`src/rtl/nibble_serial_adder.sv`:
```
// nibble_serial_adder
//   Multi-nibble serial adder. Two W-bit operands (W = 4*NIBBLES) are taken in
//   through a valid/ready handshake. They are added one nibble per clock,
//   LSB first, by a 4-bit ripple adder (add4proc), with the carry chained
//   through a register. The assembled sum is then offered downstream through
//   a second valid/ready handshake.
//
//   Optional feature: define SERADD_OVF_EN to add the signed-overflow output ovf.
//
//   Ports
//     clk        in   clock, rising edge
//     rst_n      in   asynchronous active-low reset
//     in_valid   in   operands a/b/cin valid
//     in_ready   out  block can accept operands (IDLE only)
//     a, b       in   W-bit operands
//     cin        in   carry into nibble 0
//     out_valid  out  sum/cout (and ovf) valid
//     out_ready  in   downstream accepts result
//     sum        out  a + b + cin modulo 2^W
//     cout       out  carry out of the MSB nibble
//     ovf        out  two's-complement overflow (SERADD_OVF_EN only)

module add4proc (
  input  logic [3:0] a,
  input  logic [3:0] b,
  input  logic       cin,
  output logic [3:0] sum,
  output logic       cout
);
  assign {cout, sum} = {1'b0, a} + {1'b0, b} + {4'b0000, cin};
endmodule

// state | meaning
// ------+-----------------------------------------------------------
// IDLE  | in_ready high, waiting for operands
// RUN   | adding nibble r_idx; result handed out after last nibble
// DONE  | out_valid high, result held until out_ready
module nibble_serial_adder #(
  parameter int NIBBLES = 4
) (
  input  logic                 clk,
  input  logic                 rst_n,
  input  logic                 in_valid,
  output logic                 in_ready,
  input  logic [4*NIBBLES-1:0] a,
  input  logic [4*NIBBLES-1:0] b,
  input  logic                 cin,
  output logic                 out_valid,
  input  logic                 out_ready,
  output logic [4*NIBBLES-1:0] sum,
  output logic                 cout
`ifdef SERADD_OVF_EN
  ,
  output logic                 ovf
`endif
);

  localparam int W    = 4 * NIBBLES;
  localparam int IDXW = (NIBBLES > 1) ? $clog2(NIBBLES) : 1;
  localparam logic [IDXW-1:0] LAST_IDX = IDXW'(NIBBLES - 1);

  typedef enum logic [1:0] {
    S_IDLE = 2'd0,
    S_RUN  = 2'd1,
    S_DONE = 2'd2
  } state_t;

  state_t          r_state;
  logic [W-1:0]    r_a;
  logic [W-1:0]    r_b;
  logic            r_carry;
  logic [IDXW-1:0] r_idx;
  logic [W-1:0]    r_sum;
  logic            r_cout;
  logic            r_in_ready;
  logic            r_out_valid;
`ifdef SERADD_OVF_EN
  logic            r_ovf;
`endif

  logic [3:0] w_nib_a;
  logic [3:0] w_nib_b;
  logic [3:0] w_nib_sum;
  logic       w_nib_cout;

  // Constant-index mux keeps the nibble select free of width-mismatched
  // arithmetic on r_idx and works for any NIBBLES, power of two or not.
  always_comb begin
    w_nib_a = 4'h0;
    w_nib_b = 4'h0;
    for (int i = 0; i < NIBBLES; i++) begin
      if (r_idx == IDXW'(i)) begin
        w_nib_a = r_a[4*i +: 4];
        w_nib_b = r_b[4*i +: 4];
      end
    end
  end

  add4proc u_add4 (
    .a    (w_nib_a),
    .b    (w_nib_b),
    .cin  (r_carry),
    .sum  (w_nib_sum),
    .cout (w_nib_cout)
  );

  always_ff @(posedge clk or negedge rst_n) begin
    if (!rst_n) begin
      r_state     <= S_IDLE;
      r_a         <= '0;
      r_b         <= '0;
      r_carry     <= 1'b0;
      r_idx       <= '0;
      r_sum       <= '0;
      r_cout      <= 1'b0;
      r_in_ready  <= 1'b1;
      r_out_valid <= 1'b0;
`ifdef SERADD_OVF_EN
      r_ovf       <= 1'b0;
`endif
    end else begin
      case (r_state)
        S_IDLE: begin
          if (in_valid && r_in_ready) begin
            r_a        <= a;
            r_b        <= b;
            r_carry    <= cin;
            r_idx      <= '0;
            r_sum      <= '0;
            r_in_ready <= 1'b0;
            r_state    <= S_RUN;
          end
        end
        S_RUN: begin
          for (int i = 0; i < NIBBLES; i++) begin
            if (r_idx == IDXW'(i)) begin
              r_sum[4*i +: 4] <= w_nib_sum;
            end
          end
          r_carry <= w_nib_cout;
          if (r_idx == LAST_IDX) begin
            r_cout      <= w_nib_cout;
`ifdef SERADD_OVF_EN
            // w_nib_sum[3] is sum[W-1] on the last nibble.
            r_ovf       <= (r_a[W-1] == r_b[W-1]) && (w_nib_sum[3] != r_a[W-1]);
`endif
            r_out_valid <= 1'b1;
            r_state     <= S_DONE;
          end else begin
            r_idx <= r_idx + 1'b1;
          end
        end
        S_DONE: begin
          if (r_out_valid && out_ready) begin
            r_out_valid <= 1'b0;
            r_in_ready  <= 1'b1;
            r_state     <= S_IDLE;
          end
        end
        default: begin
          r_state     <= S_IDLE;
          r_in_ready  <= 1'b1;
          r_out_valid <= 1'b0;
        end
      endcase
    end
  end

  assign in_ready  = r_in_ready;
  assign out_valid = r_out_valid;
  assign sum       = r_sum;
  assign cout      = r_cout;
`ifdef SERADD_OVF_EN
  assign ovf       = r_ovf;
`endif

endmodule

```
`config.mk`:
```
export PLATFORM = asap7
export DESIGN_NAME = nibble_serial_adder
export DESIGN_NICKNAME = d
export VERILOG_FILES = /design/src/rtl/nibble_serial_adder.sv
export SDC_FILE = /design/constraint.sdc
export NUM_CORES = 1
export LEC_CHECK = 0
export BUFFER_PORTS_ARGS = -buffer_cell BUFx3_ASAP7_75t_R
export CORE_MARGIN = 1
export CORE_UTILIZATION = 30
export CORNER = WC
export DETAILED_ROUTE_END_ITERATION = 8
export PLACE_DENSITY = 0.61
export SLEW_MARGIN = 20
export SYNTH_ARGS = -nofsm -noshare
export SYNTH_HDL_FRONTEND = slang
export SYNTH_SLANG_ARGS = --single-unit
```
`constraint.sdc`:
```
# times in ps, capacitances in fF
create_clock -name clk -period 1660 [get_ports clk]
set_clock_uncertainty 10 [all_clocks]
set_input_delay 249 -clock clk [delete_from_list [all_inputs] [get_ports clk]]
set_output_delay 249 -clock clk [all_outputs]
set_load 3 [all_outputs]
```
**After elaboration in Yosys (flattened, before gate mapping)**

Cells that the tools add are included.

- Flip-flop bits (word level): 56
- Latch bits: 0
- Bits in writable memories: 0
- ROM bits: 0
- Bits of input ports: 37
- Output and inout bits: 19
- Logic and storage cells: 74
- Memories kept: 0

- Add/subtract/negate cells: 3
- $mul: 0
- Divide/modulo/power cells: 0
- Order comparisons: 0
- Equality and inequality tests: 12
- Shift-type cells: 0
- Multiplexer cells: 29
- Bitwise gates (word level): 2
- Reduce and logical (&&, ||, !) cells: 16

Operator list:

| kind | count |
|---|---|
| $mux W4 | 12 |
| $pmux W16 S2 | 1 |
| $reduce_and A3 Y1 | 8 |
| $mux W16 | 1 |
| $ne A2 B2 Y1 const B | 7 |
| $mux W2 | 5 |
| $eq A2 B2 Y1 const B | 3 |
| $pmux W1 S3 | 2 |
| $pmux W2 S3 | 1 |
| $reduce_and A2 Y1 | 3 |
| $add A4 B4 Y5 | 1 |
| $add A5 B1 Y5 | 1 |
| $mux W1 | 5 |
| $eq A2 B1 Y1 const B | 2 |
| $logic_not A2 Y1 | 2 |
| $pmux W2 S2 | 1 |
| $add A2 B1 Y2 const B | 1 |
| $logic_and A1 B1 Y1 | 2 |
| $not A1 Y1 | 2 |
| $pmux W1 S2 | 1 |
| $reduce_bool A2 Y1 | 1 |

**Depth between registers and ports, before layout**

Gate-level depths: netlist (run 1).

- Depth in word-level cells: 9
- Mapped depth: 12
- Mapped depth without buffers: 9

**By module**

Synthesis (run 1) repeated with hierarchy kept, for this count alone.

- Cell total of the unflattened synthesis: 270
- Area, all modules: 41.568 um^2

By module, submodules not included:

| module | times used | cells each | area each (um^2) | sequential area each (um^2) |
|---|---|---|---|---|
| nibble_serial_adder | 1 | 256 | 39.774 | 21.228 |
| add4proc | 1 | 14 | 1.793 | 0.000 |

**Worst setup path before layout (run 1)**

Ideal clock, no wire load.

- Kind: register to register
- Start point: register r_idx[1]
- End point: register r_sum[1], in the netlist sum[1]
- Setup time: 38.5 ps
- Arrival: 587.5 ps
- Data required time: 1611.5 ps
- Path slack: 1024.0 ps
- Cell stages (with the launch flop): 12
- Path buffers: 3
- Clock period less this slack: 636.0 ps
- Cell sequence: DFFASRHQNx1 > BUFx12f > BUFx12f > BUFx2 > NAND2x1 > OA211x2 > AO21x1 > FAx1 > INVx1 > FAx1 > OR3x1 > OAI21x1

- Word-level cells in the longest chain between the ends: 9
- Elaborated cells on any way between the ends: 18
- Classes of those cells: 2 x add/sub; 4 x eq/ne; 10 x mux; 2 x reduce/logical

Ends and longest elaborated chain:

| item | RTL line | source |
|---|---|---|
| start: declaration | 72 | `logic [IDXW-1:0] r_idx;` |
| start signal: assignment | 150 | `r_idx <= r_idx + 1'b1;` |
| $logic_not A2 Y1 | 92, 136 |  |
| $mux W4 (4 in series) | 92 | `if (r_idx == IDXW'(i)) begin` |
| $add A4 B4 Y5 | 30 | `assign {cout, sum} = {1'b0, a} + {1'b0, b} + {4'b0000, cin};` |
| $add A5 B1 Y5 | 30 |  |
| $mux W4 | 136 | `if (r_idx == IDXW'(i)) begin` |
| $pmux W16 S2 | 122 | `case (r_state)` |
| end signal: indexed assignment | 137 | `r_sum[4*i +: 4] <= w_nib_sum;` |
| end: declaration | 73 | `logic [W-1:0] r_sum;` |

Parallel ways exist; a longest one is shown, timed or not. The select of a mux whose other input is x is not followed.
A chain may end at the register's enable or synchronous reset.

**Final worst setup path (run 1)**

- Start point: register r_idx[0]
- End point: register r_sum[1], in the netlist sum[1]

The elaborated chain is that of the path after synthesis.

==> results of run 1 <==
-- routing by layer --
layer | share of wire [%] | vias up
M4 | 7.2 | 25
M6 | 0 | 0
M3 | 48 | 123
M5 | 3.0 | 0
M1 | - | 1086
M2 | 42 | 1539
M7 | 0 | -
-- metrics by stage --
step / util [%] / std cells
after floorplan: - / 342
after global placement: 36.2 / 469
after detailed placement: 36.2 / 469
after CTS: 36.9 / 477
after global routing: 37.2 / 478
final: 37.2 / 478
-- critical path: cells and delay by family (launching register included) --
| family | cells | cell delay (ps) |
|---|---|---|
| fa+ha+maj | 2 | 199 |
| buf+inv | 2 | 124 |
| compound gates | 3 | 144 |
| simple gates | 1 | 77 |
| flops | 1 | 166 |
-- layout make-up --
| class | instances | area, um^2 |
|---|---|---|
| Clock buffer | 7 | 0.919 |
| Clock inverter | 1 | 0.102 |
| Fill cell | 730 | 89.5 |
| Inverter | 35 | 1.57 |
| Multi-Input combinational cell | 176 | 18.7 |
| Sequential cell | 56 | 21.2 |
| Tap cell | 88 | 2.57 |
| Tie cell | 56 | 2.45 |
| Timing Repair Buffer | 59 | 5.39 |
-- cell usage in the layout (no fill, tap or decap), types with 2 or more instances in the layout --
cell,count
OR2x2,8
AO32x1,4
DFFASRHQNx1,56
AO211x2,8
NAND2x1,9
AND2x2,12
BUFx2,2
OAI22x1,6
AO22x1,2
OR3x1,9
AOI21x1,2
AO21x1,40
MAJx2,2
BUFx4,5
AND3x1,3
FAx1,2
XNOR2x2,2
INVx1,34
BUFx3,55
BUFx10,2
OAI21x1,11
TIEHIx1,56
OA211x2,7
NOR2x1,40
-- flip-flops by register name, summed over array words and instances (netlist names) --
name,count
r_a,16
r_state,2
sum,16
cout,1
r_b,16
r_idx,2
r_carry,1
in_ready,1
out_valid,1
-- final timing paths --
check,startpoint,endpoint,cells past startpoint
setup / recovery,r_idx[0]$_DFFE_PN0P_,sum[1]$_DFFE_PN0P_,8
hold / removal,sum[4]$_DFFE_PN0P_,sum[4]$_DFFE_PN0P_,1
setup reg to reg,r_idx[0]$_DFFE_PN0P_,sum[1]$_DFFE_PN0P_,8
hold reg to reg,sum[4]$_DFFE_PN0P_,sum[4]$_DFFE_PN0P_,1
max in group asynchronous,rst_n,in_ready$_DFFE_PN1P_,2
min in group asynchronous,rst_n,r_a[5]$_DFFE_PN0P_,1
-- power by group through the flow --
stage | sequential [W] | clock, W | combinational [W]
after CTS | 0.0000662 | 0.0000188 | 0.000105
final | 0.0000659 | 0.0000184 | 0.000105
after detailed placement | 0.0000671 | 0 | 0.000105
after global routing | 0.0000673 | 0.0000197 | 0.000111
after floorplan | 0.0000640 | 0 | 0.0000924
after global placement | 0.0000671 | 0 | 0.000104
-- cell families after synthesis --
group                      synth area share [%]
buffers and inverters                      7.89
and+or+nand+nor                            17.4
xor gates and xnor gates                   1.14
AOI/OAI and AO/OA                          23.0
other                                     0.101
DFF                                        48.9
adders and majority gates                  1.55
==> metrics.md, run 1 <==
| Metric | Value |
|---|---|
| Design area | between 50 and 60 um^2 |
| Tcrit/Tclk final | approximately 45% |
| CP Class | flop to flop |
| CTS tree | done |
| Maximum vdd drop | a little under 800 uV |
| Internal | about 0.00011 W |
| Slowest stage cell on the critical path | DFFASRHQNx1 |
| WL M3 | ~390 um |
| NumNets Final | 428 |
| Pwr Density | about 3600 mW/mm^2 |
| Comb power frac | between 50% and 60% |
| HPWL after DPL | 620 um |
| GP Congestion | approximately 0.57 |
| Gr usage total | approximately 5.3% |
| Post-CTS sizing | 0 |
| First-pass GRT wire length | approximately 1.4 mm |
| Clk slew on worst S/H paths | between 40 and 50 ps |
| Area contributors post-synth | DFFASRHQNx1 (49%), AO21x1 (8.1%), NOR2x1 (8.1%), AO211x2 (4.3%), INVx1 (3.4%) |
| Placed Area | around 52 um^2 |
| Hold Vio Cnt, Final | 0 |
| CTS Buf Count | 5 |
| Sw frac | approximately 41% |
| Worst endpoint required time | about 1700 ps |
| Final WL | roughly 800 um |
| Initial Utilization | 30.5% |
| Ratio of cells with drive above 1 in the final layout | 28.5% |
| H-Tree Depth | 2 |
| Total grt overflow | 0 |
| Leakage power | slightly below 500 nW |
| Outcome | finished clean |
| Most used routing layer | M2 |
| Setup slack, reg-to-reg | ~900 ps |
| Final hold slack | ~71 ps |
| Root Driver | BUFx4 |
| Vias per cell | between 5 and 6 |
| Worst Tran Pin Value | ~210 ps |
| CP peak stage delay | around 170 ps |
| DR WL M4 | a little under 60 um |
| YS warnings | 1 |
| Vias in the first global route | between 2000 and 3000 |
| M2 wire length | 341 um |
| Yosys cell types | 34 |
| Final Total Pwr | about 0.00019 W |
| Synthesized area | around 43 um^2 |
| Psw | ~0.000077 W |
| Setup ws final | a little over 900 ps |
| M4 Usage GRT | 1.81% |
| Most frequent cell after synthesis | DFFASRHQNx1 |
| Routed WL per cell | around 1.7 um |
| Synthesized area per cell | roughly 0.15 um^2 |
| CTS Sinks | 56 |
| Vias | 2773 |
| Slew Viols, Final | 0 |
| Area grow syn2layout | 22.0% |
| Rel. slew slack | 34.2% |
| Worst Hold Class | flop to flop |
| Clock Path Buffers | 2 |
| RSZ-0062 raised after global routing | no |
| Synth Instances | between 200 and 300 |
| # Post-CTS Setup Buffers | 0 |
| Diode count | 0 |
| Dpl ws | between 900 and 1000 ps |
| M3 usage | between 10 and 15% |
| M2 Use GR | between 10% and 20% |
| Pin count of the biggest net entering global routing | 74 |
| Max cap viols | 0 |
| Top-area cell type share of the netlist area | between 40% and 50% |
| Setup-failing EPs final | 0 |
| Final antenna-violating net count | 0 |
| Power share of the clock group | under 10% |
| Startpoint Class | flop |
| Die Area | 197 um^2 |
| Port Buf Inserts | between 50 and 60 |
| WP data arrival | about 800 ps |
| CP Max Fanout | 15 |
| #FFs+latches synth | 56 |
| TNS Setup | 0 ps |
| Register area share after synthesis | between 40% and 50% |
| Synth cell count leaders | DFFASRHQNx1 (56), AO21x1 (40), NOR2x1 (40), INVx1 (34), BUFx2 (13) |
| Fin crit period | 753 ps |
| Die Span Y | roughly 14 um |
| Die W | about 14 um |
| Core area | 142 um^2 |
| CTS Hold Buffers Added | 0 |
| Critical-path cell list | INVx1 -> OA211x2 -> AO21x1 -> FAx1 -> INVx1 -> FAx1 -> OR3x1 -> OAI21x1 |
| Pre-antenna DRT Iters | 4 |
| Clk Latency, worst-skew pair | 88 ps |
| CP Capture Type | flop |
| Max Clk Rate | between 1000 and 1500 MHz |
| # IOs | 56 |
| Yosys top cell by area | DFFASRHQNx1 |
| DRC | 0 |
| DR iter-0 viols | 85 |
| Post-synth top flop | DFFASRHQNx1 |
| Sequential cell fraction of total power | between 30% and 40% |
| Asr flop ratio synth | 100% |
| FP Rows | between 40 and 50 |
Note: power is estimated with default switching activity, not from simulation.
==> inputs of run 2 (changes only) <==
==> constraint.sdc (replaced) <==
# times in ps, capacitances in fF
create_clock -name clk -period 715 [get_ports clk]
set_clock_uncertainty 10 [all_clocks]
set_input_delay 107.25 -clock clk [delete_from_list [all_inputs] [get_ports clk]]
set_output_delay 107.25 -clock clk [all_outputs]
set_load 3 [all_outputs]
==> run 2 against run 1 <==
Compared with the run above: setup slack lost 840 ps; total power is 130% higher; fmax up 16%; core utilization fell by 0.21 points; routed wire length down 1.3%; clock power rose by 100%; via count decreased by 0.94%; die area stayed put; global-route usage down 0.088 points; final area down 0.58%; non-clock buffer count grew 2; combinational power increased by 130%.
==> metrics.md, run 2 (synthesized netlist as in run 1, its figures left out) <==
| Metric | Value |
|---|---|
| Hold Vio Cnt, Final | 0 (unchanged) |
| TNS Setup | 0 ps (unchanged) |
| Clock Path Buffers | 2 (unchanged) |
| Fin crit period | 651 ps (was 753 ps) |
| Post-Layout Cell Count | 480 (was 478) |
| Maximum vdd drop | 2170 uV (was 769 uV) |
| Initial Utilization | 30.5% (unchanged) |
| Vias in the first global route | 2680 (was 2734) |
| Placed Instances | 472 (was 469) |
| Final antenna-violating net count | 0 (unchanged) |
| Slew Viols, Final | 0 (unchanged) |
| CP Max Fanout | 11 (was 15) |
| H-Tree Depth | 2 (unchanged) |
| # IOs | 56 (unchanged) |
| Setup ws final | 64.1 ps (was 907 ps) |
| Post-CTS sizing | 0 (unchanged) |
| RSZ-0062 raised after global routing | no (unchanged) |
| Area grow syn2layout | 21.3% (was 22.0%) |
| M2 Use GR | 12.8% (was 12.7%) |
| Diode count | 0 (unchanged) |
| Worst endpoint required time | 761 ps (was 1704 ps) |
| Tcrit/Tclk final | 91.0% (was 45.4%) |
| CTS tree | done (unchanged) |
| GP Congestion | 0.573 (was 0.569) |
| Outcome | finished clean (unchanged) |
| FP Rows | 44 (unchanged) |
| DRC | 0 (unchanged) |
| Routed WL per cell | 1.69 um (was 1.72 um) |
| Worst Hold Class | input pin to asynchronous set/reset pin (was flop to flop) |
| CTS Buf Count | 5 (unchanged) |
| CTS Hold Buffers Added | 0 (unchanged) |
| Worst Tran Pin Value | 211 ps (about the same) |
| Most frequent cells in the layout | DFFASRHQNx1 (56), TIEHIx1 (56), BUFx3 (56), AO21x1 (40), NOR2x1 (40) (was DFFASRHQNx1 (56), TIEHIx1 (56), BUFx3 (55), AO21x1 (40), NOR2x1 (40)) |
| Clk Latency, worst-skew pair | 86 ps (was 88 ps) |
| Gr usage total | 5.25% (was 5.34%) |
| Ratio of cells with drive above 1 in the final layout | 28.8% (was 28.5%) |
| M3 usage | 9.95% (was 10.2%) |
| M4 Usage GRT | 1.79% (was 1.81%) |
| Final Total Pwr | 0.000432 W (was 0.000189 W) |
| Most used routing layer | M2 (unchanged) |
| HPWL after DPL | 631 um (was 620 um) |
| Root Driver | BUFx4 (unchanged) |
| Die Area | 197 um^2 (unchanged) |
| Vias per cell | 5.72 (was 5.80) |
| Die Span Y | 14.0 um (unchanged) |
| CTS Sinks | 56 (unchanged) |
| Pre-antenna DRT Iters | 3 (was 4) |
| Max Clk Rate | 1540 MHz (was 1330 MHz) |
| Clk slew on worst S/H paths | 47 ps (was 44 ps) |
| DR iter-0 viols | 70 (was 85) |
| First-pass GRT wire length | 1.34 mm (was 1.35 mm) |
| Setup-failing EPs final | 0 (unchanged) |
| CP Class | flop to flop (unchanged) |
| Port Buf Inserts | 55 (unchanged) |
| Max cap viols | 0 (unchanged) |
| Startpoint Class | flop (unchanged) |
| Critical path startpoint | r_idx[1]$_DFFE_PN0P_ (was r_idx[0]$_DFFE_PN0P_) |
| CP Capture Type | flop (unchanged) |
| Final WL | 809 um (was 820 um) |
| WP data arrival | 697 ps (was 798 ps) |
| Setup slack, reg-to-reg | 64 ps (was 907 ps) |
| # Post-CTS Setup Buffers | 0 (unchanged) |
| Pin count of the biggest net entering global routing | 42 (was 74) |
| Total grt overflow | 0 (unchanged) |
| Worst reg2reg path startpoint | r_idx[1]$_DFFE_PN0P_ (was r_idx[0]$_DFFE_PN0P_) |
| NumNets Final | 430 (was 428) |
| Core area | 142 um^2 (unchanged) |
| Vias | 2747 (was 2773) |
| Leakage power | 466 nW (was 485 nW) |
| Dpl ws | 67.7 ps (was 909 ps) |
| Rel. slew slack | 33.9% (was 34.2%) |
| Die W | 14.0 um (unchanged) |
| Pwr Density | 8220 mW/mm^2 (was 3570 mW/mm^2) |
==> run 2: cell types whose count changed in the layout (fill, tap and decap cells not counted), sizes merged <==
cell,before,now
BUF,66,68
==> run 2: worst paths after layout <==
| path | end | depth (start not counted) |
|---|---|---|
| worst min register to register | sum[4]$_DFFE_PN0P_ | 1 |
| max in group asynchronous | r_a[0]$_DFFE_PN0P_ | 2 |
| min in group clk | r_b[5]$_DFFE_PN0P_ | 2 |
| worst max register to register | sum[5]$_DFFE_PN0P_ | 8 |
| worst max-delay path | sum[5]$_DFFE_PN0P_ | 8 |
| worst min-delay path | r_b[15]$_DFFE_PN0P_ | 1 |
==> run 2: critical path, stage by stage, from the launching register on <==
cell and delay [ps]:
DFFASRHQNx1 154, NAND2x1 24, OA211x2 58, AO21x1 42, FAx1 54, INVx1 34
FAx1 152, OR3x1 78, OAI21x1 14
==> run 2: layout make-up <==
class	instances	area [um^2]
Timing Repair Buffer	61	5.26
Clock inverter	1	0.0875
Inverter	35	1.57
Multi-Input combinational cell	176	18.7
Tie cell	56	2.45
Sequential cell	56	21.2
Tap cell	88	2.57
Fill cell	695	89.8
Clock buffer	7	0.758
==> run 2: metrics by stage <==
step           hold WS [ps]  utilization [%]  area [um^2]
5_1_grt                26.9             37.0         52.6
4_1_cts                30.4             37.0         52.6
3_5_place_dp           73.0             36.4         51.8
3_3_place_gp           72.7             36.4         51.8
6_report               28.1             37.0         52.6
2_1_floorplan          54.4                -         45.8
==> run 2: power breakdown <==
group          switching (W)  total [W]  internal (W)
combinational       0.000124   0.000242      0.000117
sequential         0.0000307   0.000153      0.000122
clock              0.0000223  0.0000376     0.0000153
total               0.000177   0.000432      0.000255
==> run 2: per-layer routing <==
metal | share of wire (%) | wire, um
M2 | 42 | 343
M3 | 48 | 385
M4 | 7.4 | 60
M5 | 2.5 | 20
M6 | 0 | 0
M7 | 0 | 0
==> inputs of run 3 (changes only) <==
--- a/config.mk
+++ b/config.mk
@@ -5,7 +5,7 @@
 export SDC_FILE = /design/constraint.sdc
 export NUM_CORES = 1
 export LEC_CHECK = 0
-export BUFFER_PORTS_ARGS = -buffer_cell BUFx3_ASAP7_75t_R
+export BUFFER_PORTS_ARGS = -buffer_cell BUFx2_ASAP7_75t_R
 export CORE_MARGIN = 1
 export CORE_UTILIZATION = 30
 export CORNER = WC
==> run 3 against run 2 <==
Compared with the run above: largest cell class unchanged; final cell count down 0.21%; global-route usage about the same; final area down 1.6%; non-clock buffer count unchanged; routed wire length up 1.6%; critical path type unchanged; core utilization down 0.59 points; critical path depth unchanged; worst hold slack worse by 4.0 ps.
==> metrics.md, run 3 (synthesized netlist as in run 1, its figures left out) <==
| Metric | Value |
|---|---|
| Outcome | finished clean (unchanged) |
| Area grow syn2layout | 19.3% (was 21.3%) |
| DRC | 0 (unchanged) |
| Hold Vio Cnt, Final | 0 (unchanged) |
| WP data arrival | 702 ps (was 697 ps) |
| Pre-antenna DRT Iters | 3 (unchanged) |
| Die Area | 197 um^2 (unchanged) |
| M2 wire length | 343 um (unchanged) |
| Post-Layout Cell Count | 479 (was 480) |
| HPWL after DPL | 639 um (was 631 um) |
| NumNets Final | 430 (unchanged) |
| Worst Hold Class | input pin to asynchronous set/reset pin (unchanged) |
| Worst endpoint required time | 761 ps (about the same) |
| Setup-failing EPs final | 0 (unchanged) |
| Post-CTS sizing | 0 (unchanged) |
| Fin crit period | 656 ps (was 651 ps) |
| Initial Utilization | 30.5% (unchanged) |
| Slew Viols, Final | 0 (unchanged) |
| Vias per cell | 5.82 (was 5.72) |
| CTS tree | done (unchanged) |
| First-pass GRT wire length | 1.34 mm (about the same) |
| GP Congestion | 0.572 (was 0.573) |
| Most frequent cells in the layout | BUFx2 (60), DFFASRHQNx1 (56), TIEHIx1 (56), AO21x1 (40), NOR2x1 (40) (was DFFASRHQNx1 (56), TIEHIx1 (56), BUFx3 (56), AO21x1 (40), NOR2x1 (40)) |
| Pin count of the biggest net entering global routing | 39 (was 42) |
| Routed WL per cell | 1.72 um (was 1.69 um) |
| Die W | 14.0 um (unchanged) |
| M4 Usage GRT | 1.79% (unchanged) |
| FP Rows | 44 (unchanged) |
| Gr usage total | 5.27% (was 5.25%) |
| DR iter-0 viols | 67 (was 70) |
| WL M3 | 398 um (was 385 um) |
| Port Buf Inserts | 55 (unchanged) |
| Clk Latency, worst-skew pair | 86 ps (about the same) |
| # IOs | 56 (unchanged) |
| Root Driver | BUFx4 (unchanged) |
| Final hold slack | 24.1 ps (was 28.1 ps) |
| Vias | 2790 (was 2747) |
| Dpl ws | 72.2 ps (was 67.7 ps) |
| # Post-CTS Setup Buffers | 0 (unchanged) |
| Diode count | 0 (unchanged) |
| Commonest non-fill, non-tap cell in the layout | BUFx2 |
| Clk slew on worst S/H paths | 44 ps (was 47 ps) |
| Final antenna-violating net count | 0 (unchanged) |
| DR WL M4 | 53 um (was 60 um) |
| M3 usage | 9.92% (was 9.95%) |
| CTS Sinks | 56 (unchanged) |
| Setup ws final | 59.5 ps (was 64.1 ps) |
| CP Class | flop to flop (unchanged) |
| CP Capture Type | flop (unchanged) |
| Leakage power | 435 nW (was 466 nW) |
| CTS Hold Buffers Added | 0 (unchanged) |
| Max cap viols | 0 (unchanged) |
| Tcrit/Tclk final | 91.7% (was 91.0%) |
| Pwr Density | 8250 mW/mm^2 (was 8220 mW/mm^2) |
| Maximum vdd drop | 2130 uV (was 2170 uV) |
| Vias in the first global route | 2716 (was 2680) |
| Final WL | 822 um (was 809 um) |
| Max Clk Rate | 1530 MHz (was 1540 MHz) |
| RSZ-0062 raised after global routing | no (unchanged) |
| Placed Instances | 472 (unchanged) |
| H-Tree Depth | 2 (unchanged) |
| CTS Buf Count | 5 (unchanged) |
| Core area | 142 um^2 (unchanged) |
| Ratio of cells with drive above 1 in the final layout | 28.6% (was 28.8%) |
| Most used routing layer | M2 (unchanged) |
| Startpoint Class | flop (unchanged) |
| TNS Setup | 0 ps (unchanged) |
| Worst Tran Pin Value | 194 ps (was 211 ps) |
| Rel. slew slack | 39.3% (was 33.9%) |
| M2 Use GR | 12.6% (was 12.8%) |
| Post-route core utilization | 36.4% (was 37.0%) |
| Total grt overflow | 0 (unchanged) |
| Clock Path Buffers | 2 (unchanged) |
| Die Span Y | 14.0 um (unchanged) |
| CP Max Fanout | 11 (unchanged) |
## run 3: layer usage
metal	up-vias	share of wire, %
M1	1090	-
M2	1558	42
M3	112	48
M4	30	6.4
M5	0	3.2
M6	0	0
M7	-	0
## run 3: power breakdown
part,switching [W],internal [W]
clock,0.0000213,0.0000156
combinational,0.000124,0.000113
sequential,0.0000305,0.000122
total,0.000176,0.000251
## run 3: per-stage QoR
step | power, W | cell area, um^2
after floorplan | 0.000363 | 45.8
after global placement | 0.000392 | 51.0
after detailed placement | 0.000394 | 51.0
after CTS | 0.000430 | 51.8
after global routing | 0.000447 | 51.8
final | 0.000427 | 51.8
## run 3: cell type report
class | instances | area [um^2]
Clock buffer | 7 | 0.787
Fill cell | 733 | 90.6
Inverter | 35 | 1.57
Multi-Input combinational cell | 176 | 18.7
Sequential cell | 56 | 21.2
Tap cell | 88 | 2.57
Tie cell | 56 | 2.45
Timing Repair Buffer | 61 | 4.48
## run 3: critical path, cell delays in order (launching register included)
cell and delay, ps:
DFFASRHQNx1 153, NAND2x1 23, OA211x2 58, AO21x1 42, FAx1 54, INVx1 34, FAx1 158, OR3x1 79
OAI21x1 15
## run 3: final timing paths
path	startpoint	to	slack (ps)	cells after the start
max	r_idx[1]$_DFFE_PN0P_	sum[9]$_DFFE_PN0P_	59	8
min	rst_n	r_b[15]$_DFFE_PN0P_	24	1
max reg2reg	r_idx[1]$_DFFE_PN0P_	sum[9]$_DFFE_PN0P_	59	8
min reg2reg	sum[2]$_DFFE_PN0P_	sum[2]$_DFFE_PN0P_	72	1
max in group asynchronous	rst_n	r_a[14]$_DFFE_PN0P_	508	2
min in group clk	b[1]	r_b[1]$_DFFE_PN0P_	34	2
